This design was run with a modified .lib file in place of the original IHP SG13G2 PDK's. Gate delays, capacitances and power were changed (see the excerpt below), so these are not the results of the original IHP SG13G2. The PDK's .lef, .gds and wire RC files are unchanged.

`config.mk`:
```
export PLATFORM = ihp-sg13g2
export DESIGN_NAME = temp_seq_ctrl
export DESIGN_NICKNAME = d
export VERILOG_FILES = /design/src/rtl/temp_seq_ctrl.sv
export SDC_FILE = /design/constraint.sdc
export NUM_CORES = 1
export LEC_CHECK = 0
export BUFFER_PORTS_ARGS = -buffer_cell sg13g2_buf_2
export CAP_MARGIN = 20
export CORE_ASPECT_RATIO = 1.5
export CORE_MARGIN = 30
export CORE_UTILIZATION = 40
export CTS_CLUSTER_DIAMETER = 40
export CTS_CLUSTER_SIZE = 7
export DETAILED_ROUTE_END_ITERATION = 16
export HOLD_SLACK_MARGIN = 0.05
export LIB_FILES = /design/modified/sg13g2_stdcell_typ_1p20V_25C.lib
export SLEW_MARGIN = 20
export SYNTH_ARGS = -nofsm -noshare
export SYNTH_HDL_FRONTEND = slang
export SYNTH_SLANG_ARGS = --single-unit
```
`constraint.sdc`:
```
create_clock -name in_clk -period 2.4 [get_ports in_clk]
set_clock_uncertainty 0.1 [all_clocks]
set_input_delay 0.24 -clock in_clk [delete_from_list [all_inputs] [get_ports in_clk]]
set_output_delay 0.24 -clock in_clk [all_outputs]
set_load 0.01 [all_outputs]
```
`src/rtl/temp_seq_ctrl.sv`:
```
// temp_seq_ctrl: measurement sequencer for a DS18B20-type sensor on a 1-wire bus.
// Each accepted start runs:
//   RESET, SKIP ROM, CONVERT T, conversion wait, RESET, SKIP ROM, READ SCRATCHPAD,
//   then NREAD byte reads.
// It drives a byte-level 1-wire engine through a request/done handshake.
// Optional feature macro: TEMP_SEQ_CRC_EN. When defined, the full 9-byte scratchpad
// is read and checked with a Dallas CRC-8 before out_temp is updated.
// Ports:
//   in_clk, in_rst (sync, active high), in_start
//   out_busy, out_temp[15:0], out_valid, out_err
//   1-wire engine side: out_bus_req, out_bus_cmd[1:0], out_bus_data[7:0],
//                       in_bus_ready, in_bus_done, in_bus_data[7:0], in_bus_presence
module temp_seq_ctrl #(
  parameter int unsigned MAIN_CLK     = 27_000_000,
  parameter int unsigned CONV_WAIT_US = 750_000,
  parameter logic [7:0]  CMD_SKIP_ROM = 8'hCC,
  parameter logic [7:0]  CMD_CONVERT  = 8'h44,
  parameter logic [7:0]  CMD_READ_SP  = 8'hBE
) (
  input  logic        in_clk,
  input  logic        in_rst,
  input  logic        in_start,
  output logic        out_busy,
  output logic [15:0] out_temp,
  output logic        out_valid,
  output logic        out_err,
  output logic        out_bus_req,
  output logic [1:0]  out_bus_cmd,
  output logic [7:0]  out_bus_data,
  input  logic        in_bus_ready,
  input  logic        in_bus_done,
  input  logic [7:0]  in_bus_data,
  input  logic        in_bus_presence
);

  localparam int unsigned WAIT_CYCLES = MAIN_CLK / 1_000_000 * CONV_WAIT_US;
  localparam int unsigned CNT_W = (WAIT_CYCLES > 1) ? $clog2(WAIT_CYCLES) : 1;
`ifdef TEMP_SEQ_CRC_EN
  localparam int unsigned NREAD = 9;
`else
  localparam int unsigned NREAD = 2;
`endif
  localparam int unsigned IDX_W = $clog2(NREAD);

  localparam logic [1:0] BUS_RESET = 2'd0;
  localparam logic [1:0] BUS_WRITE = 2'd1;
  localparam logic [1:0] BUS_READ  = 2'd2;

  typedef enum logic [4:0] {
    S_IDLE, S_RST1_I, S_RST1_W, S_SKIP1_I, S_SKIP1_W, S_CONV_I, S_CONV_W, S_WAIT,
    S_RST2_I, S_RST2_W, S_SKIP2_I, S_SKIP2_W, S_RDSP_I, S_RDSP_W, S_RD_I, S_RD_W,
`ifdef TEMP_SEQ_CRC_EN
    S_CRC, S_CRC_CHK,
`endif
    S_DONE
  } state_t;

  state_t           state, state_d;
  logic             req, req_d, busy, valid, valid_d, err, err_d;
  logic [1:0]       cmd, cmd_d;
  logic [7:0]       data, data_d;
  logic [15:0]      temp, temp_d;
  logic [CNT_W-1:0] cnt, cnt_d;
  logic [IDX_W-1:0] idx, idx_d;
  logic [7:0]       rx [NREAD];
  logic             rx_we;
  logic             got_done;

  // A done coinciding with our own request cycle cannot belong to it.
  assign got_done = in_bus_done && !req;

`ifdef TEMP_SEQ_CRC_EN
  logic [7:0] crc, crc_d, crc_byte;
  logic [5:0] bcnt, bcnt_d;
  logic       crc_fb;
  // Serial Dallas CRC-8, LSB first: bit bcnt[2:0] of byte bcnt[5:3].
  assign crc_byte = rx[4'(bcnt[5:3])];
  assign crc_fb   = crc[0] ^ crc_byte[bcnt[2:0]];
`endif

  // Next-state and next-output logic.
  always_comb begin
    state_d = state;
    req_d   = 1'b0;
    cmd_d   = cmd;
    data_d  = data;
    err_d   = err;
    temp_d  = temp;
    valid_d = 1'b0;
    cnt_d   = cnt;
    idx_d   = idx;
    rx_we   = 1'b0;
`ifdef TEMP_SEQ_CRC_EN
    crc_d   = crc;
    bcnt_d  = bcnt;
`endif
    case (state)
      S_IDLE: if (in_start) begin
        err_d   = 1'b0;
        state_d = S_RST1_I;
      end
      S_RST1_I, S_RST2_I: if (in_bus_ready) begin
        req_d   = 1'b1;
        cmd_d   = BUS_RESET;
        data_d  = 8'h00;
        state_d = (state == S_RST1_I) ? S_RST1_W : S_RST2_W;
      end
      S_RST1_W, S_RST2_W: if (got_done) begin
        if (!in_bus_presence) begin
          err_d   = 1'b1;
          state_d = S_IDLE;
        end else begin
          state_d = (state == S_RST1_W) ? S_SKIP1_I : S_SKIP2_I;
        end
      end
      S_SKIP1_I, S_SKIP2_I: if (in_bus_ready) begin
        req_d   = 1'b1;
        cmd_d   = BUS_WRITE;
        data_d  = CMD_SKIP_ROM;
        state_d = (state == S_SKIP1_I) ? S_SKIP1_W : S_SKIP2_W;
      end
      S_SKIP1_W: if (got_done) state_d = S_CONV_I;
      S_SKIP2_W: if (got_done) state_d = S_RDSP_I;
      S_CONV_I: if (in_bus_ready) begin
        req_d   = 1'b1;
        cmd_d   = BUS_WRITE;
        data_d  = CMD_CONVERT;
        state_d = S_CONV_W;
      end
      S_CONV_W: if (got_done) begin
        cnt_d   = '0;
        state_d = S_WAIT;
      end
      S_WAIT: begin
        if (cnt == CNT_W'(WAIT_CYCLES - 1)) begin
          cnt_d   = '0;
          state_d = S_RST2_I;
        end else begin
          cnt_d = cnt + CNT_W'(1);
        end
      end
      S_RDSP_I: if (in_bus_ready) begin
        req_d   = 1'b1;
        cmd_d   = BUS_WRITE;
        data_d  = CMD_READ_SP;
        state_d = S_RDSP_W;
      end
      S_RDSP_W: if (got_done) begin
        idx_d   = '0;
        state_d = S_RD_I;
      end
      S_RD_I: if (in_bus_ready) begin
        req_d   = 1'b1;
        cmd_d   = BUS_READ;
        data_d  = 8'h00;
        state_d = S_RD_W;
      end
      S_RD_W: if (got_done) begin
        rx_we = 1'b1;
        if (idx == IDX_W'(NREAD - 1)) begin
          idx_d = '0;
`ifdef TEMP_SEQ_CRC_EN
          crc_d   = 8'h00;
          bcnt_d  = 6'd0;
          state_d = S_CRC;
`else
          state_d = S_DONE;
`endif
        end else begin
          idx_d   = idx + IDX_W'(1);
          state_d = S_RD_I;
        end
      end
`ifdef TEMP_SEQ_CRC_EN
      S_CRC: begin
        crc_d  = {1'b0, crc[7:1]} ^ (crc_fb ? 8'h8C : 8'h00);
        bcnt_d = bcnt + 6'd1;
        if (bcnt == 6'd63) state_d = S_CRC_CHK;
      end
      S_CRC_CHK: begin
        if (crc == rx[8]) begin
          state_d = S_DONE;
        end else begin
          err_d   = 1'b1;
          state_d = S_IDLE;
        end
      end
`endif
      S_DONE: begin
        temp_d  = {rx[1], rx[0]};
        valid_d = 1'b1;
        state_d = S_IDLE;
      end
      default: state_d = S_IDLE;
    endcase
  end

  // State and registered outputs.
  always_ff @(posedge in_clk) begin
    if (in_rst) begin
      state <= S_IDLE;
      req   <= 1'b0;
      cmd   <= 2'd0;
      data  <= 8'h00;
      err   <= 1'b0;
      temp  <= 16'h0000;
      valid <= 1'b0;
      busy  <= 1'b0;
      cnt   <= '0;
      idx   <= '0;
      for (int i = 0; i < NREAD; i++) rx[i] <= 8'h00;
`ifdef TEMP_SEQ_CRC_EN
      crc   <= 8'h00;
      bcnt  <= 6'd0;
`endif
    end else begin
      state <= state_d;
      req   <= req_d;
      cmd   <= cmd_d;
      data  <= data_d;
      err   <= err_d;
      temp  <= temp_d;
      valid <= valid_d;
      busy  <= (state_d != S_IDLE);
      cnt   <= cnt_d;
      idx   <= idx_d;
      if (rx_we) rx[idx] <= in_bus_data;
`ifdef TEMP_SEQ_CRC_EN
      crc   <= crc_d;
      bcnt  <= bcnt_d;
`endif
    end
  end

  assign out_busy     = busy;
  assign out_temp     = temp;
  assign out_valid    = valid;
  assign out_err      = err;
  assign out_bus_req  = req;
  assign out_bus_cmd  = cmd;
  assign out_bus_data = data;

endmodule

```
`ihp-sg13g2_excerpts/config.mk`:
```
# From ihp-sg13g2/config.mk (excerpt)
# A value set with ?= is a default, which the design's own settings replace.
export DONT_USE_CELLS += \
sg13g2_lgcp_1 \
sg13g2_sighold \
sg13g2_slgcp_1 \
sg13g2_dfrbp_2
export CORE_MARGIN ?= 17.5
export PLACE_DENSITY ?= 0.65
export MIN_ROUTING_LAYER    ?= Metal2
export MAX_ROUTING_LAYER    ?= Metal5
```
`ihp-sg13g2_excerpts/tech.lef`:
```
# From ihp-sg13g2/lef/sg13g2_tech.lef (excerpt)
LAYER Metal2
  TYPE ROUTING ;
  DIRECTION VERTICAL ;
  PITCH 0.48 ;
  WIDTH 0.20 ;
END Metal2
LAYER Metal3
  TYPE ROUTING ;
  DIRECTION HORIZONTAL ;
  PITCH 0.42 ;
  WIDTH 0.20 ;
END Metal3
LAYER Metal4
  TYPE ROUTING ;
  DIRECTION VERTICAL ;
  PITCH 0.48 ;
  WIDTH 0.20 ;
END Metal4
LAYER Metal5
  TYPE ROUTING ;
  DIRECTION HORIZONTAL ;
  PITCH 0.42 ;
  WIDTH 0.20 ;
END Metal5
# From ihp-sg13g2/lef/sg13g2_stdcell.lef (excerpt)
SITE CoreSite
  CLASS CORE ;
  SIZE 0.48 BY 3.78 ;
END CoreSite
```
`ihp-sg13g2_excerpts/setRC.tcl`:
```
# From ihp-sg13g2/setRC.tcl (excerpt)
# kohm/um and pF/um, for estimates until the routed wires are extracted.
set_layer_rc -layer Metal2 -resistance 2.53519E-03 -capacitance 1.69121E-04
set_layer_rc -layer Metal3 -resistance 1.54329E-03 -capacitance 1.82832E-04
set_layer_rc -layer Metal4 -resistance 6.31424E-04 -capacitance 1.66454E-04
set_layer_rc -layer Metal5 -resistance 6.84051E-04 -capacitance 8.57431E-05
set_wire_rc -signal -resistance 2.07259E-03 -capacitance 1.73072E-04
set_wire_rc -clock -resistance 2.48603E-03 -capacitance 1.44812E-04
```
`ihp-sg13g2_excerpts/modified/cells.lib`:
```
/* Modified .lib (not the original IHP SG13G2 values) */
/* Excerpt of the modified library that the flow read. It holds, for a selection of cell families,
   the type with the most total area after synthesis of run 1. Some cells of the worst setup path
   after layout of run 1 are included. Delay tables are given for some arcs of that path, cut to the
   rows and columns near its slews and loads. The other tables are samples, cut to their first index
   points. Other cells, attributes and tables are omitted. */
/* /design/modified/sg13g2_stdcell_typ_1p20V_25C.lib (modified) */
library (sg13g2_stdcell_typ_1p20V_25C) {
  delay_model : table_lookup;
  capacitive_load_unit (1,pf);
  leakage_power_unit : "1pW";
  time_unit : "1ns";
  voltage_unit : "1V";
  nom_voltage : 1.2;
  power_lut_template (POWER_7x7ds1) {
    variable_1 : input_transition_time;
    variable_2 : total_output_net_capacitance;
  }
  lu_table_template (TIMING_DELAY_7x7ds1) {
    variable_1 : input_net_transition;
    variable_2 : total_output_net_capacitance;
  }
  power_lut_template (passive_POWER_7x1ds1) {
    variable_1 : input_transition_time;
  }
  cell (sg13g2_a21oi_1) {
    area : 9.072;
    cell_leakage_power : 196.9;
    pin (Y) {
      direction : "output";
      function : "!((A1*A2)+B1)";
      timing () {
        related_pin : "A1";
        timing_sense : negative_unate;
        timing_type : combinational;
        cell_rise (TIMING_DELAY_7x7ds1) {
          index_1 ("0.0186, 0.0966, 0.174");
          index_2 ("0.001, 0.0234");
          values ( \
            "0.0483175, 0.184064", \
            "0.0748272, 0.217497", \
            "0.0893387, 0.245606" \
          );
        }
      }
      internal_power () {
        related_pin : "B1";
        rise_power (POWER_7x7ds1) {
          index_1 ("0.0186, 0.0966");
          index_2 ("0.001, 0.0234");
          values ( \
            "0.00130082, 0.00156036", \
            "0.00126634, 0.00141601" \
          );
        }
      }
    }
    pin (A1) {
      direction : "input";
      capacitance : 0.00352629;
    }
    pin (A2) {
      direction : "input";
      capacitance : 0.0035679;
    }
    pin (B1) {
      direction : "input";
      capacitance : 0.0033676;
    }
  }
  cell (sg13g2_and2_1) {
    area : 9.072;
    cell_leakage_power : 173.389;
    pin (X) {
      direction : "output";
      function : "(A*B)";
    }
    pin (A) {
      direction : "input";
      capacitance : 0.00261884;
    }
    pin (B) {
      direction : "input";
      capacitance : 0.0026122;
    }
  }
  cell (sg13g2_and4_2) {
    area : 16.3296;
    pin (X) {
      direction : "output";
      function : "(A*B*C*D)";
      timing () {
        related_pin : "D";
        timing_sense : positive_unate;
        timing_type : combinational;
        cell_rise (TIMING_DELAY_7x7ds1) {
          index_1 ("0.0186, 0.0966");
          index_2 ("0.001, 0.0468, 0.078");
          values ( \
            "0.285583, 0.4538, 0.534551", \
            "0.33422, 0.503071, 0.584356" \
          );
        }
      }
    }
    pin (A) {
      direction : "input";
      capacitance : 0.00244488;
    }
    pin (B) {
      direction : "input";
      capacitance : 0.00256736;
    }
    pin (C) {
      direction : "input";
      capacitance : 0.0025651;
    }
    pin (D) {
      direction : "input";
      capacitance : 0.00257201;
    }
  }
  cell (sg13g2_buf_1) {
    area : 7.2576;
    cell_leakage_power : 239.388;
    pin (X) {
      direction : "output";
      function : "A";
      timing () {
        related_pin : "A";
        timing_sense : positive_unate;
        timing_type : combinational;
        cell_rise (TIMING_DELAY_7x7ds1) {
          index_1 ("0.174, 0.3294, 0.6408");
          index_2 ("0.001, 0.0234");
          values ( \
            "0.10794, 0.17761", \
            "0.138224, 0.210812", \
            "0.178938, 0.258968" \
          );
        }
      }
    }
    pin (A) {
      direction : "input";
      capacitance : 0.00212759;
    }
  }
  cell (sg13g2_dfrbpq_1) {
    area : 48.9888;
    cell_leakage_power : 765.774;
    pin (Q) {
      direction : "output";
      function : "IQ";
    }
    pin (CLK) {
      direction : "input";
      capacitance : 0.00254811;
      internal_power () {
        rise_power (passive_POWER_7x1ds1) {
          index_1 ("0.0186, 0.0966, 0.174");
          values ( \
            "0.00718042, 0.00692933, 0.00694648" \
          );
        }
      }
    }
    pin (D) {
      direction : "input";
      capacitance : 0.00130605;
    }
    pin (RESET_B) {
      direction : "input";
      capacitance : 0.00467973;
    }
    ff (IQ,IQN) {
      clear : "RESET_B'";
      clocked_on : "CLK";
      next_state : "D";
    }
  }
  cell (sg13g2_dfrbpq_2) {
    area : 50.8032;
    pin (Q) {
      direction : "output";
      function : "IQ";
      timing () {
        related_pin : "CLK";
        timing_sense : non_unate;
        timing_type : rising_edge;
        cell_rise (TIMING_DELAY_7x7ds1) {
          index_1 ("0.0186, 0.0966");
          index_2 ("0.001, 0.0468");
          values ( \
            "0.257918, 0.368437", \
            "0.315743, 0.426249" \
          );
        }
      }
    }
    pin (CLK) {
      direction : "input";
      capacitance : 0.00255674;
    }
    pin (D) {
      direction : "input";
      capacitance : 0.00130942;
    }
    pin (RESET_B) {
      direction : "input";
      capacitance : 0.00472026;
    }
    ff (IQ,IQN) {
      clear : "RESET_B'";
      clocked_on : "CLK";
      next_state : "D";
    }
  }
  cell (sg13g2_inv_1) {
    area : 5.4432;
    cell_leakage_power : 84.4243;
    pin (Y) {
      direction : "output";
      function : "!(A)";
      timing () {
        related_pin : "A";
        timing_sense : negative_unate;
        timing_type : combinational;
        cell_rise (TIMING_DELAY_7x7ds1) {
          index_1 ("0.0186, 0.0966, 0.174");
          index_2 ("0.001, 0.0234, 0.039");
          values ( \
            "0.027968, 0.11546, 0.174266", \
            "0.0541734, 0.173235, 0.234385", \
            "0.0672646, 0.219001, 0.287282" \
          );
        }
      }
    }
    pin (A) {
      direction : "input";
      capacitance : 0.0030395;
    }
  }
  cell (sg13g2_nand2_1) {
    area : 7.2576;
    cell_leakage_power : 149.492;
    pin (Y) {
      direction : "output";
      function : "!(A*B)";
      internal_power () {
        related_pin : "B";
        rise_power (POWER_7x7ds1) {
          index_1 ("0.0186, 0.0966");
          index_2 ("0.001, 0.0234, 0.039");
          values ( \
            "0.00117007, 0.00125857, 0.00124377", \
            "0.00107857, 0.00117692, 0.00118003" \
          );
        }
      }
    }
    pin (A) {
      direction : "input";
      capacitance : 0.00308795;
    }
    pin (B) {
      direction : "input";
      capacitance : 0.00318659;
    }
  }
  cell (sg13g2_nand4_1) {
    area : 10.8864;
    pin (Y) {
      direction : "output";
      function : "!(A*B*C*D)";
      timing () {
        related_pin : "C";
        timing_sense : negative_unate;
        timing_type : combinational;
        cell_fall (TIMING_DELAY_7x7ds1) {
          index_1 ("0.0966, 0.174");
          index_2 ("0.001, 0.0234, 0.039");
          values ( \
            "0.171938, 0.470847, 0.672443", \
            "0.201331, 0.513599, 0.716332" \
          );
        }
      }
    }
    pin (A) {
      direction : "input";
      capacitance : 0.003072;
    }
    pin (B) {
      direction : "input";
      capacitance : 0.00322106;
    }
    pin (C) {
      direction : "input";
      capacitance : 0.0032411;
    }
    pin (D) {
      direction : "input";
      capacitance : 0.00320929;
    }
  }
  cell (sg13g2_nor2_1) {
    area : 7.2576;
    cell_leakage_power : 108.63;
    pin (Y) {
      direction : "output";
      function : "!(A+B)";
      timing () {
        related_pin : "B";
        timing_sense : negative_unate;
        timing_type : combinational;
        cell_fall (TIMING_DELAY_7x7ds1) {
          index_1 ("0.0186, 0.0966, 0.174");
          index_2 ("0.001, 0.0234, 0.039");
          values ( \
            "0.0434386, 0.146006, 0.214258", \
            "0.0855291, 0.237166, 0.311238", \
            "0.107996, 0.305231, 0.392412" \
          );
        }
      }
    }
    pin (A) {
      direction : "input";
      capacitance : 0.00252376;
    }
    pin (B) {
      direction : "input";
      capacitance : 0.00242282;
    }
  }
  cell (sg13g2_o21ai_1) {
    area : 9.072;
    cell_leakage_power : 177.296;
    pin (Y) {
      direction : "output";
      function : "!((A1+A2)*B1)";
      timing () {
        related_pin : "A1";
        timing_sense : negative_unate;
        timing_type : combinational;
        cell_rise (TIMING_DELAY_7x7ds1) {
          index_1 ("0.0186, 0.0966");
          index_2 ("0.001, 0.0234, 0.039");
          values ( \
            "0.133015, 0.445018, 0.658658", \
            "0.189743, 0.509504, 0.723707" \
          );
        }
      }
    }
    pin (A1) {
      direction : "input";
      capacitance : 0.00394471;
    }
    pin (A2) {
      direction : "input";
      capacitance : 0.0039085;
    }
    pin (B1) {
      direction : "input";
      capacitance : 0.00375527;
    }
  }
  cell (sg13g2_or3_1) {
    area : 12.7008;
    cell_leakage_power : 198.734;
    pin (X) {
      direction : "output";
      function : "(A+B+C)";
      timing () {
        related_pin : "A";
        timing_sense : positive_unate;
        timing_type : combinational;
        cell_rise (TIMING_DELAY_7x7ds1) {
          index_1 ("0.0186, 0.0966");
          index_2 ("0.001, 0.0234, 0.039");
          values ( \
            "0.109746, 0.224735, 0.299042", \
            "0.179251, 0.294911, 0.36915" \
          );
        }
      }
    }
    pin (A) {
      direction : "input";
      capacitance : 0.00223104;
    }
    pin (B) {
      direction : "input";
      capacitance : 0.00217376;
    }
    pin (C) {
      direction : "input";
      capacitance : 0.00206665;
    }
  }
  cell (sg13g2_tiehi) {
    area : 7.2576;
    cell_leakage_power : 75.4859;
    pin (L_HI) {
      direction : "output";
      function : "1";
    }
  }
  cell (sg13g2_xor2_1) {
    area : 14.5152;
    cell_leakage_power : 436.168;
    pin (X) {
      direction : "output";
      function : "(A^B)";
      timing () {
        related_pin : "A";
        timing_sense : non_unate;
        timing_type : combinational;
        cell_rise (TIMING_DELAY_7x7ds1) {
          index_1 ("0.0186, 0.0966, 0.174");
          index_2 ("0.001, 0.0234");
          values ( \
            "0.0810422, 0.26312", \
            "0.120529, 0.308798", \
            "0.144693, 0.347249" \
          );
        }
      }
    }
    pin (A) {
      direction : "input";
      capacitance : 0.00494093;
    }
    pin (B) {
      direction : "input";
      capacitance : 0.00441662;
    }
  }
}
```
# results with the modified .lib
Use of the excerpt's cells after synthesis of run 1
{ "synth_cells_by_type": {"columns": ["lib_cell", "count", "area_um2"], "rows": [
  ["dfrbpq_1", 72, 3527.2],
  ["nand2_1", 82, 595.1],
  ["a21oi_1", 55, 499.0],
  ["nor2_1", 41, 297.6],
  ["buf_1", 26, 188.7],
  ["xor2_1", 11, 159.7],
  ["nand4_1", 14, 152.4],
  ["o21ai_1", 16, 145.2],
  ["inv_1", 15, 81.6],
  ["and2_1", 7, 63.5],
  ["or3_1", 4, 50.8],
  ["and4_2", 2, 32.7],
  ["tiehi", 1, 7.3],
  ["types not in the excerpt (19)", 98, 1034.0],
  ["total", 444, 6834.6]
]} }

Worst setup path after layout of run 1, arc by arc
Loads are pin plus wire capacitance. Wire resistance can move a delay away from a plain table lookup.
{ "layout_launch": {"kind": "register to register", "launch_clock_arrival_ns": 0.2940} }
{ "layout_path_arcs": {"columns": ["lib_cell", "arc", "edge_in_out", "input_wire_delay_ns", "in_slew_ns", "output_load_pF", "cell_delay_ns", "t_out_ns"], "rows": [
  ["dfrbpq_2", "CLK -> Q", "rise -> rise", 0.0000, 0.0277, 0.0071, 0.2794, 0.5734],
  ["and4_2", "D -> X", "rise -> rise", 0.0001, 0.0459, 0.0218, 0.3789, 0.9524],
  ["nand4_1", "C -> Y", "rise -> fall", 0.0006, 0.1309, 0.0027, 0.2082, 1.1612],
  ["buf_1", "A -> X", "fall -> fall", 0.0000, 0.1476, 0.0116, 0.1308, 1.2920],
  ["buf_2", "A -> X", "fall -> fall", 0.0002, 0.0494, 0.0141, 0.0968, 1.3890],
  ["nor4_2", "C -> Y", "fall -> rise", 0.0001, 0.0358, 0.0076, 0.2702, 1.6594],
  ["buf_1", "A -> X", "rise -> rise", 0.0001, 0.2686, 0.0080, 0.1485, 1.8079],
  ["nor2_1", "B -> Y", "rise -> fall", 0.0001, 0.0506, 0.0053, 0.0840, 1.8921],
  ["nor3_2", "C -> Y", "fall -> rise", 0.0000, 0.1168, 0.0058, 0.1900, 2.0821],
  ["nor3_1", "C -> Y", "rise -> fall", 0.0001, 0.1890, 0.0054, 0.1594, 2.2415]
]} }
{ "layout_capture": {"t_arrival_ns": 2.2416, "required_ns": 2.3721, "setup_slack_ns": 0.1306} }

# results with the modified .lib
==> results.md, run 1 <==
- Drt first pass iters: 4
- DR vias: 3511
- Gr ovfl total: 0
- Final Core Density: 53.9%
- Total track usage: 5.11%
- Tightest Pin Transition: 372 ps
- Largest family of logic cells by synthesized area: simple AND/OR/NAND/NOR gates
- Clock Latency Late Sink: 300 ps
- Initial antenna violation count: 0
- LEAKAGE: 738 nW
- Post-route cell area: 9070 um2
- Synth Area per Inst: 15.4 um2
- Endpoints failing setup: 0
- Violated checks: max-fanout violations
- Synth Cell Area: 6830 um2
- Period utilisation layout: 94.6%
- Top-Level Pins: 44
- DIE AREA: 36700 um2
- Largest net degree at the start of global routing: 17
- Drt drc: 0
- Required time worst endpoint: 2370 ps
- Prevailing post-synth register cell: dfrbpq_1
- Hold WC Path Type: in2reg
- Routability cong.: 0.509
- Metal2 wire length: 8.13 mm
- Crit-path slowest cell: and4_2
- Depth of the CTS H-tree: 4
- Via density: 5.49
- Detailed Place HPWL: 10.9 mm
- Simple-Gate Fraction of Synth Area: 28.5%
- CTS Buffer Depth: 2
- Starting density of the core: 40.6%
- Die span in x: 167 um
- Clk sinks: 72
- Post-synthesis compound-gate area fraction: 11.6%
- Critical-path cell list: and4_2, nand4_1, buf_1, buf_2, nor4_2, buf_1, nor2_1, nor3_2, nor3_1
- Root Buffer: buf_8
- P&R area growth vs syn: 32.7%
- Clock slew at reported path FFs: 30 ps
- Final hold slack: 77.2 ps
- 1st-iter DRT viols: 176
- Routed wire length: 13.8 mm
- RSZ-0062 raised after global routing: yes
- Port bufs: 42
- # Taps: 0
- Worst path max stage delay: 380 ps
- Post-synthesis register bit count: 72
- Vias in the first global route: 3317
- Syn Inst Count: 444
- Share of layout cells above drive strength 1: 15.6%
- Final slew viol count: 0
- Synth unique cells: 32
- Tmin final: 2270 ps
- CP Capture Type: flop
- Area occupied by multi-input gates: 3030 um2
- Worst Path Max Fanout: 3
- Layout Nets: 641
- Final Hold Fails: 0
- Setup TNS after final layout: 0 ps
- Buf/Inv on CP: 3
- Ant diodes: 0
- Max_cap viols: 0
- Post-synthesis xor/xnor area fraction: 3.40%
- CTS tree: done
- Dpl cells: 595
- Peak Freq: 441 MHz
- Inserted Clock Buffers: 17
- Status: finished, violations left
- CP Class: reg2reg
- CP top delay family: simple AND/OR/NAND/NOR gates
- Post-DRT Antenna Nets: 0
- Post-synthesis sequential area ratio: 51.6%
- Slew HR: 85.2%
- FF+latch area: 3530 um2
- Placement Cell Area: 8040 um2
- WL per Instance: 21.5 um
- Data arrival, critical path: 2240 ps
- Most used cell, CP: buf_1
- Die Ht: 220 um
- Power per standard cell area: 292 nW/um2
- Non-Filler Instances: 640
- Metal4 wire length: 651 um
- Filler instances: 985
- Peak supply drop: 4350 uV
- CORE AREA: 16800 um2
- Synth warn: 1
- Max-fanout violation count: 1
- Multiplexer share of the synthesized area: 0%
- First-pass GRT wire length: 21.2 mm
- CP startpoint kind: flop
- Num rows: 42
- DR WL Metal3: 4.99 mm
per-layer routing:
layer	vias to the layer above	GRT usage (%)	part of all wire (%)
Metal3	76	6.56	36
Metal1	1866	-	-
Metal5	-	0	0
Metal2	1569	14.9	59
Metal4	0	0.0612	4.7
power breakdown:
| group | switching (mW) | internal [mW] |
|---|---|---|
| clock | 0.399 | 1.08 |
| combinational | 0.0693 | 0.0329 |
| sequential | 0.00491 | 1.06 |
| total | 0.474 | 2.18 |
through the flow:
step                power, mW  worst slack (ps)
global route             2.74             -51.4
global placement         1.18             -26.1
CTS                      2.67              16.8
floorplan                1.14             -25.0
detailed placement       1.18             -81.2
finish                   2.65               131
placed cells by master (no fill, tap or decap), drive strengths merged, types with 6 or more instances in the layout:
cell type and instances:
nand2 83, nor3 13, a22oi 6, nand4 14, inv 15, and2 7, buf 156, nor2b 12
o21ai 16, nand2b 10, a21oi 55, xor2 11, nand3 18, tiehi 72, dfrbpq 72, nor2 43
nor4 8
final cells by class:
class                   instances  share of cell area [%]
repair buffers                124                    11.3
inverters                      15                   0.900
tie cells                      73                    5.84
multi-input cells             324                    33.4
clock buffers                  32                    9.62
flip-flops and latches         72                    39.0
cells by family (layout without fill, tap and decap cells):
| group | after synthesis | in the layout |
|---|---|---|
| XOR/XNOR | 16 | 16 |
| AO/OA/AOI/OAI | 83 | 83 |
| flip-flops | 72 | 72 |
| buffers and inverters | 46 | 171 |
| other | 2 | 73 |
| AND/OR/NAND/NOR | 225 | 225 |
synth_stat cells, types with 4 or more instances:
master / instances / share of area, %
a22oi_1: 6 / 0.95
nand3_1: 18 / 2.4
dfrbpq_1: 72 / 52
xnor2_1: 5 / 1.1
a21oi_1: 55 / 7.3
nor4_1: 6 / 0.96
or3_1: 4 / 0.74
and2_1: 7 / 0.93
xor2_1: 11 / 2.3
or2_1: 5 / 0.66
inv_1: 15 / 1.2
buf_1: 26 / 2.8
nand2b_1: 10 / 1.3
nor3_1: 12 / 1.6
and3_1: 5 / 0.93
o21ai_1: 16 / 2.1
a221oi_1: 5 / 1.1
nand4_1: 14 / 2.2
nor2_1: 41 / 4.4
nor2b_1: 12 / 1.6
nand2_1: 82 / 8.7
buf_2: 4 / 0.53
state kept, by name, summed over array words and instances, names as in the netlist:
| register | flops |
|---|---|
| cnt | 25 |
| idx | 1 |
| out_bus_cmd | 2 |
| out_bus_data | 3 |
| out_bus_req | 1 |
| out_busy | 1 |
| out_err | 1 |
| out_temp | 16 |
| out_valid | 1 |
| rx | 16 |
| state | 5 |
worst paths after layout:
kind,slack (ps),endpoint,start,depth (start not counted)
max,130,cnt[23],cnt[1],9
min,80,out_temp[3],in_rst,2
max reg2reg,130,cnt[23],cnt[1],9
min reg2reg,350,out_temp[0],rx[0][0],2
repair_timing:
| item | CTS | global route |
|---|---|---|
| gates cloned | 0 | 0 |
| hold buffers | 0 | 0 |
| endpoints found under the setup margin | 6 | 33 |
| setup buffers | 2 | 11 |
| pin swaps | 3 | 17 |
| resized for setup | 2 | 13 |
Note: power is estimated with default switching activity, not from simulation.
==> run 2, diff against run 1 <==
--- a/config.mk
+++ b/config.mk
@@ -15,6 +15,7 @@
 export DETAILED_ROUTE_END_ITERATION = 16
 export HOLD_SLACK_MARGIN = 0.05
 export LIB_FILES = /design/modified/sg13g2_stdcell_typ_1p20V_25C.lib
+export PLACE_DENSITY = 0.68
 export SLEW_MARGIN = 20
 export SYNTH_ARGS = -nofsm -noshare
 export SYNTH_HDL_FRONTEND = slang
# results with the modified .lib
==> results.md, run 2 (synthesis gave the netlist of run 1 again) <==
- Root Buffer: buf_8
- Final hold slack: 83.5 ps
- Largest reg by FF count: cnt
- Port bufs: 42
- CORE AREA: 16800 um2
- Setup TNS after final layout: 0 ps
- Final Core Density: 53.3%
- CP top delay family: simple AND/OR/NAND/NOR gates
- Area occupied by multi-input gates: 3030 um2
- Die Ht: 220 um
- Vias in the first global route: 3295
- Placement Cell Area: 7980 um2
- Share of layout cells above drive strength 1: 15.2%
- Clk sinks: 72
- DIE AREA: 36700 um2
- Dpl cells: 592
- Routability cong.: 0.505
- Buf/Inv on CP: 3
- Clock slew at reported path FFs: 30 ps
- Tmin final: 2400 ps
- Status: finished, violations left
- CTS Buffer Depth: 2
- Total power: 2.65 mW
- Endpoints failing setup: 0
- Hold path endpoint: rx[0][1]
- Peak Freq: 417 MHz
- Via density: 5.56
- CP Class: reg2reg
- Hold WC Path Type: in2reg
- CP startpoint kind: flop
- 1st-iter DRT viols: 208
- Worst Path Max Fanout: 5
- Depth of the CTS H-tree: 4
- Post-route cell area: 8980 um2
- WL per Instance: 22.0 um
- Drt drc: 0
- LEAKAGE: 749 nW
- Drt first pass iters: 4
- Clock Latency Late Sink: 300 ps
- Filler instances: 964
- Worst Reg-to-Reg Cells: 9
- Slew HR: 84.9%
- Period utilisation layout: 99.9%
- Max reg flops: 25
- Routed wire length: 13.9 mm
- Data arrival, critical path: 2390 ps
- Largest net degree at the start of global routing: 17
- Worst path max stage delay: 370 ps
- Peak supply drop: 6500 uV
- R2R Path End: cnt[21]
- Hold depth: 3
- Required time worst endpoint: 2390 ps
- Ant diodes: 0
- Starting density of the core: 40.6%
- FF+latch area: 3540 um2
- Max_cap viols: 0
- Die span in x: 167 um
- First-pass GRT wire length: 21.2 mm
- Post-DRT Antenna Nets: 0
- Most common cell after layout, fill and taps aside: nand2_1
- # Taps: 0
- CP Capture Type: flop
- CTS tree: done
- Crit-path slowest cell: and4_2
- Tightest Pin Transition: 380 ps
- Final slew viol count: 0
- Power per standard cell area: 295 nW/um2
- Reg2reg setup slack: 2 ps
- DR vias: 3514
- Non-Filler Instances: 632
- Most frequent cells in the layout: nand2_1 (80), buf_1 (73), tiehi (72)
- Final Hold Fails: 0
- Max-fanout violation count: 1
- Top-Level Pins: 44
- Initial antenna violation count: 0
- Hold path start: in_bus_data[1]
- FF-to-FF Start: cnt[0]
- Detailed Place HPWL: 11.0 mm
- Layout Nets: 633
- P&R area growth vs syn: 31.4%
- Gr ovfl total: 0
- Post-Place Setup Slack: -11.5 ps
- Critical-path cell list: and4_2, nand4_1, buf_2, nor4_2, buf_2, buf_1, nand4_1, xor2_1, nor2_2
- Total track usage: 5.11%
- Num rows: 42
- PnR worst setup slack: 2.14 ps
- Violated checks: max-fanout violations
- Inserted Clock Buffers: 17
-- run 2: cell types whose count changed in the layout (fill, tap and decap cells not counted), sizes merged --
cell | before | now
buf | 156 | 148
-- run 2: routing by layer --
| metal | GRT usage, % | wire length (um) |
|---|---|---|
| Metal5 | 0 | 0 |
| Metal4 | 0.0979 | 867 |
| Metal3 | 6.66 | 5020 |
| Metal2 | 14.7 | 7990 |
-- run 2: worst max-delay path by stage --
stage                   from        to  slack (ps)  depth (start not counted)
finish                cnt[0]   cnt[21]           2                          9
global route          cnt[0]   cnt[19]         -80                          9
CTS                   cnt[1]   cnt[19]           2                          7
detailed placement  state[2]  rx[0][2]         -10                          6
global placement      cnt[1]   cnt[19]          60                          7
floorplan             cnt[1]   cnt[21]         -30                          6
-- run 2: worst reg2reg max path, stage by stage, from the launching register on --
cell and delay [ps]:
dfrbpq_2 320, and4_2 370, nand4_1 220, buf_2 140, nor4_2 300, buf_2 170
buf_1 80, nand4_1 170, xor2_1 210, nor2_2 110
-- run 2: what timing repair did --
item                                    4_1_cts  5_1_grt
gates resized for setup                       1       12
setup buffers                                 0        8
gates cloned                                  0        0
endpoints found under the setup margin        5       28
pin swaps                                     2        9
hold buffers                                  0        0
-- run 2: power by group --
group / total, mW / switching [mW] / internal [mW]
Clock: 1.48 / 0.402 / 1.08
Combinational: 0.102 / 0.0695 / 0.0321
Sequential: 1.07 / 0.00448 / 1.06
Total: 2.65 / 0.476 / 2.18
-- run 2: final cells by class --
| cell class | count | area share [%] |
|---|---|---|
| flip-flops and latches | 72 | 39.4 |
| repair buffers | 116 | 10.4 |
| multi-input cells | 324 | 33.7 |
| clock buffers | 32 | 9.72 |
| inverters | 15 | 0.909 |
| tie cells | 73 | 5.90 |
==> run 3, diff against run 2 <==
--- a/config.mk
+++ b/config.mk
@@ -10,8 +10,8 @@
 export CORE_ASPECT_RATIO = 1.5
 export CORE_MARGIN = 30
 export CORE_UTILIZATION = 40
+export CTS_BUF_LIST = sg13g2_buf_4
 export CTS_CLUSTER_DIAMETER = 40
-export CTS_CLUSTER_SIZE = 7
 export DETAILED_ROUTE_END_ITERATION = 16
 export HOLD_SLACK_MARGIN = 0.05
 export LIB_FILES = /design/modified/sg13g2_stdcell_typ_1p20V_25C.lib
# results with the modified .lib
==> results.md, run 3 (synthesis gave the netlist of run 1 again) <==
- Status: finished, violations left
- Violated checks: max-fanout violations
- Worst Path Max Fanout: 5
- Peak Freq: 428 MHz
- Data arrival, critical path: 2320 ps
- Root Buffer: buf_4
- DIE AREA: 36700 um2
- Gr ovfl total: 0
- Crit-path slowest cell: and4_2
- Detailed Place HPWL: 11.0 mm
- Die span in x: 167 um
- Clock Latency Late Sink: 300 ps
- Most frequent cells in the layout: nand2_1 (81), tiehi (72), buf_1 (68)
- Most common cell after layout, fill and taps aside: nand2_1
- Tmin final: 2340 ps
- Post-DRT Antenna Nets: 0
- Largest net degree at the start of global routing: 17
- Max reg flops: 25
- Drt drc: 0
- CORE AREA: 16800 um2
- Via density: 5.60
- CP Capture Type: flop
- Starting density of the core: 40.6%
- Port bufs: 42
- Worst path max stage delay: 360 ps
- Largest reg by FF count: cnt
- CTS tree: done
- Final Hold Fails: 0
- DR vias: 3554
- Peak supply drop: 2660 uV
- Max-fanout violation count: 1
- Metal4 wire length: 778 um
- Initial antenna violation count: 0
- Max_cap viols: 0
- Post-route cell area: 8470 um2
- Slew HR: 84.7%
- Inserted Clock Buffers: 17
- 1st-iter DRT viols: 204
- LEAKAGE: 746 nW
- Die Ht: 220 um
- Routability cong.: 0.505
- P&R area growth vs syn: 23.9%
- CTS Buffer Depth: 2
- Share of layout cells above drive strength 1: 13.9%
- Ant diodes: 0
- Total track usage: 5.04%
- DR WL Metal3: 4.99 mm
- Filler instances: 1018
- Hold WC Path Type: in2reg
- CP startpoint kind: flop
- Routed wire length: 13.8 mm
- Clock slew at reported path FFs: 40 ps
- Clk sinks: 72
- Final Core Density: 50.3%
- Endpoints failing setup: 0
- Final slew viol count: 0
- # Taps: 0
- Power per standard cell area: 203 nW/um2
- Metal2 wire length: 8.05 mm
- Critical-path cell list: and4_2, nand4_1, buf_2, nor4_2, buf_2, buf_1, nand4_1, xor2_1, nor2_2
- Period utilisation layout: 97.4%
- Tightest Pin Transition: 383 ps
- Drt first pass iters: 4
- Placement Cell Area: 7980 um2
- Num rows: 42
- First-pass GRT wire length: 21.0 mm
- Depth of the CTS H-tree: 4
- CP Class: reg2reg
- Layout Nets: 636
- Top-Level Pins: 44
- Required time worst endpoint: 2390 ps
- Setup TNS after final layout: 0 ps
- Vias in the first global route: 3284
- WL per Instance: 21.8 um
- Total power: 1.72 mW
==> run 3: timing repair <==
action / 4_1_cts / 5_1_grt
hold endpoints to repair: 0 / 1
setup buffers: 0 / 10
endpoints found under the setup margin: 10 / 32
pin swaps: 1 / 9
gates resized for setup: 1 / 12
hold buffers: 0 / 1
==> run 3: stage by stage <==
stage	cells	setup slack, ps	hold WS (ps)
after CTS	624	2.61	61.6
final	635	63.2	86.1
after global placement	592	61.3	335
after detailed placement	592	-11.5	345
after floorplan	515	-25.0	293
after global routing	635	-17.5	53.4
==> run 3: layer usage <==
layer   track usage [%]  share of wire [%]  vias to the layer above
Metal2             14.3                 58                     1564
Metal3             6.66                 36                      118
Metal4            0.122                5.6                        5
Metal1                -                  -                     1867
Metal5                0               0.24                        -
==> run 3: worst max-delay path, delay by kind of cell (launching register included) <==
kind	cells	cell delay (ps)
AND/OR/NAND/NOR	5	1120
buffers and inverters	3	380
flip-flops	1	320
XOR/XNOR	1	210
==> run 3: final timing paths <==
kind | from | to | slack (ps) | depth (start not counted)
max | cnt[0] | cnt[21] | 60 | 9
min | in_bus_data[1] | rx[0][1] | 90 | 3
max reg2reg | cnt[0] | cnt[21] | 60 | 9
min reg2reg | out_temp[6] | out_temp[6] | 360 | 2
==> run 3: final cells by class <==
cell class                      instances  area [um2]  area share, %
Clock inverter                         15        81.6          0.964
Sequential cell                        72        3540           41.8
Timing Repair Buffer                  119         963           11.4
Tie cell                               73         530           6.26
Inverter                               15        81.6          0.964
Multi-Input combinational cell        324        3030           35.8
Clock buffer                           17         247           2.91
==> run 3: report_power, final <==
part / switching (mW) / total [mW] / internal [mW]
logic: 0.0701 / 0.103 / 0.0329
registers: 0.00438 / 1.06 / 1.06
clock network: 0.284 / 0.551 / 0.267
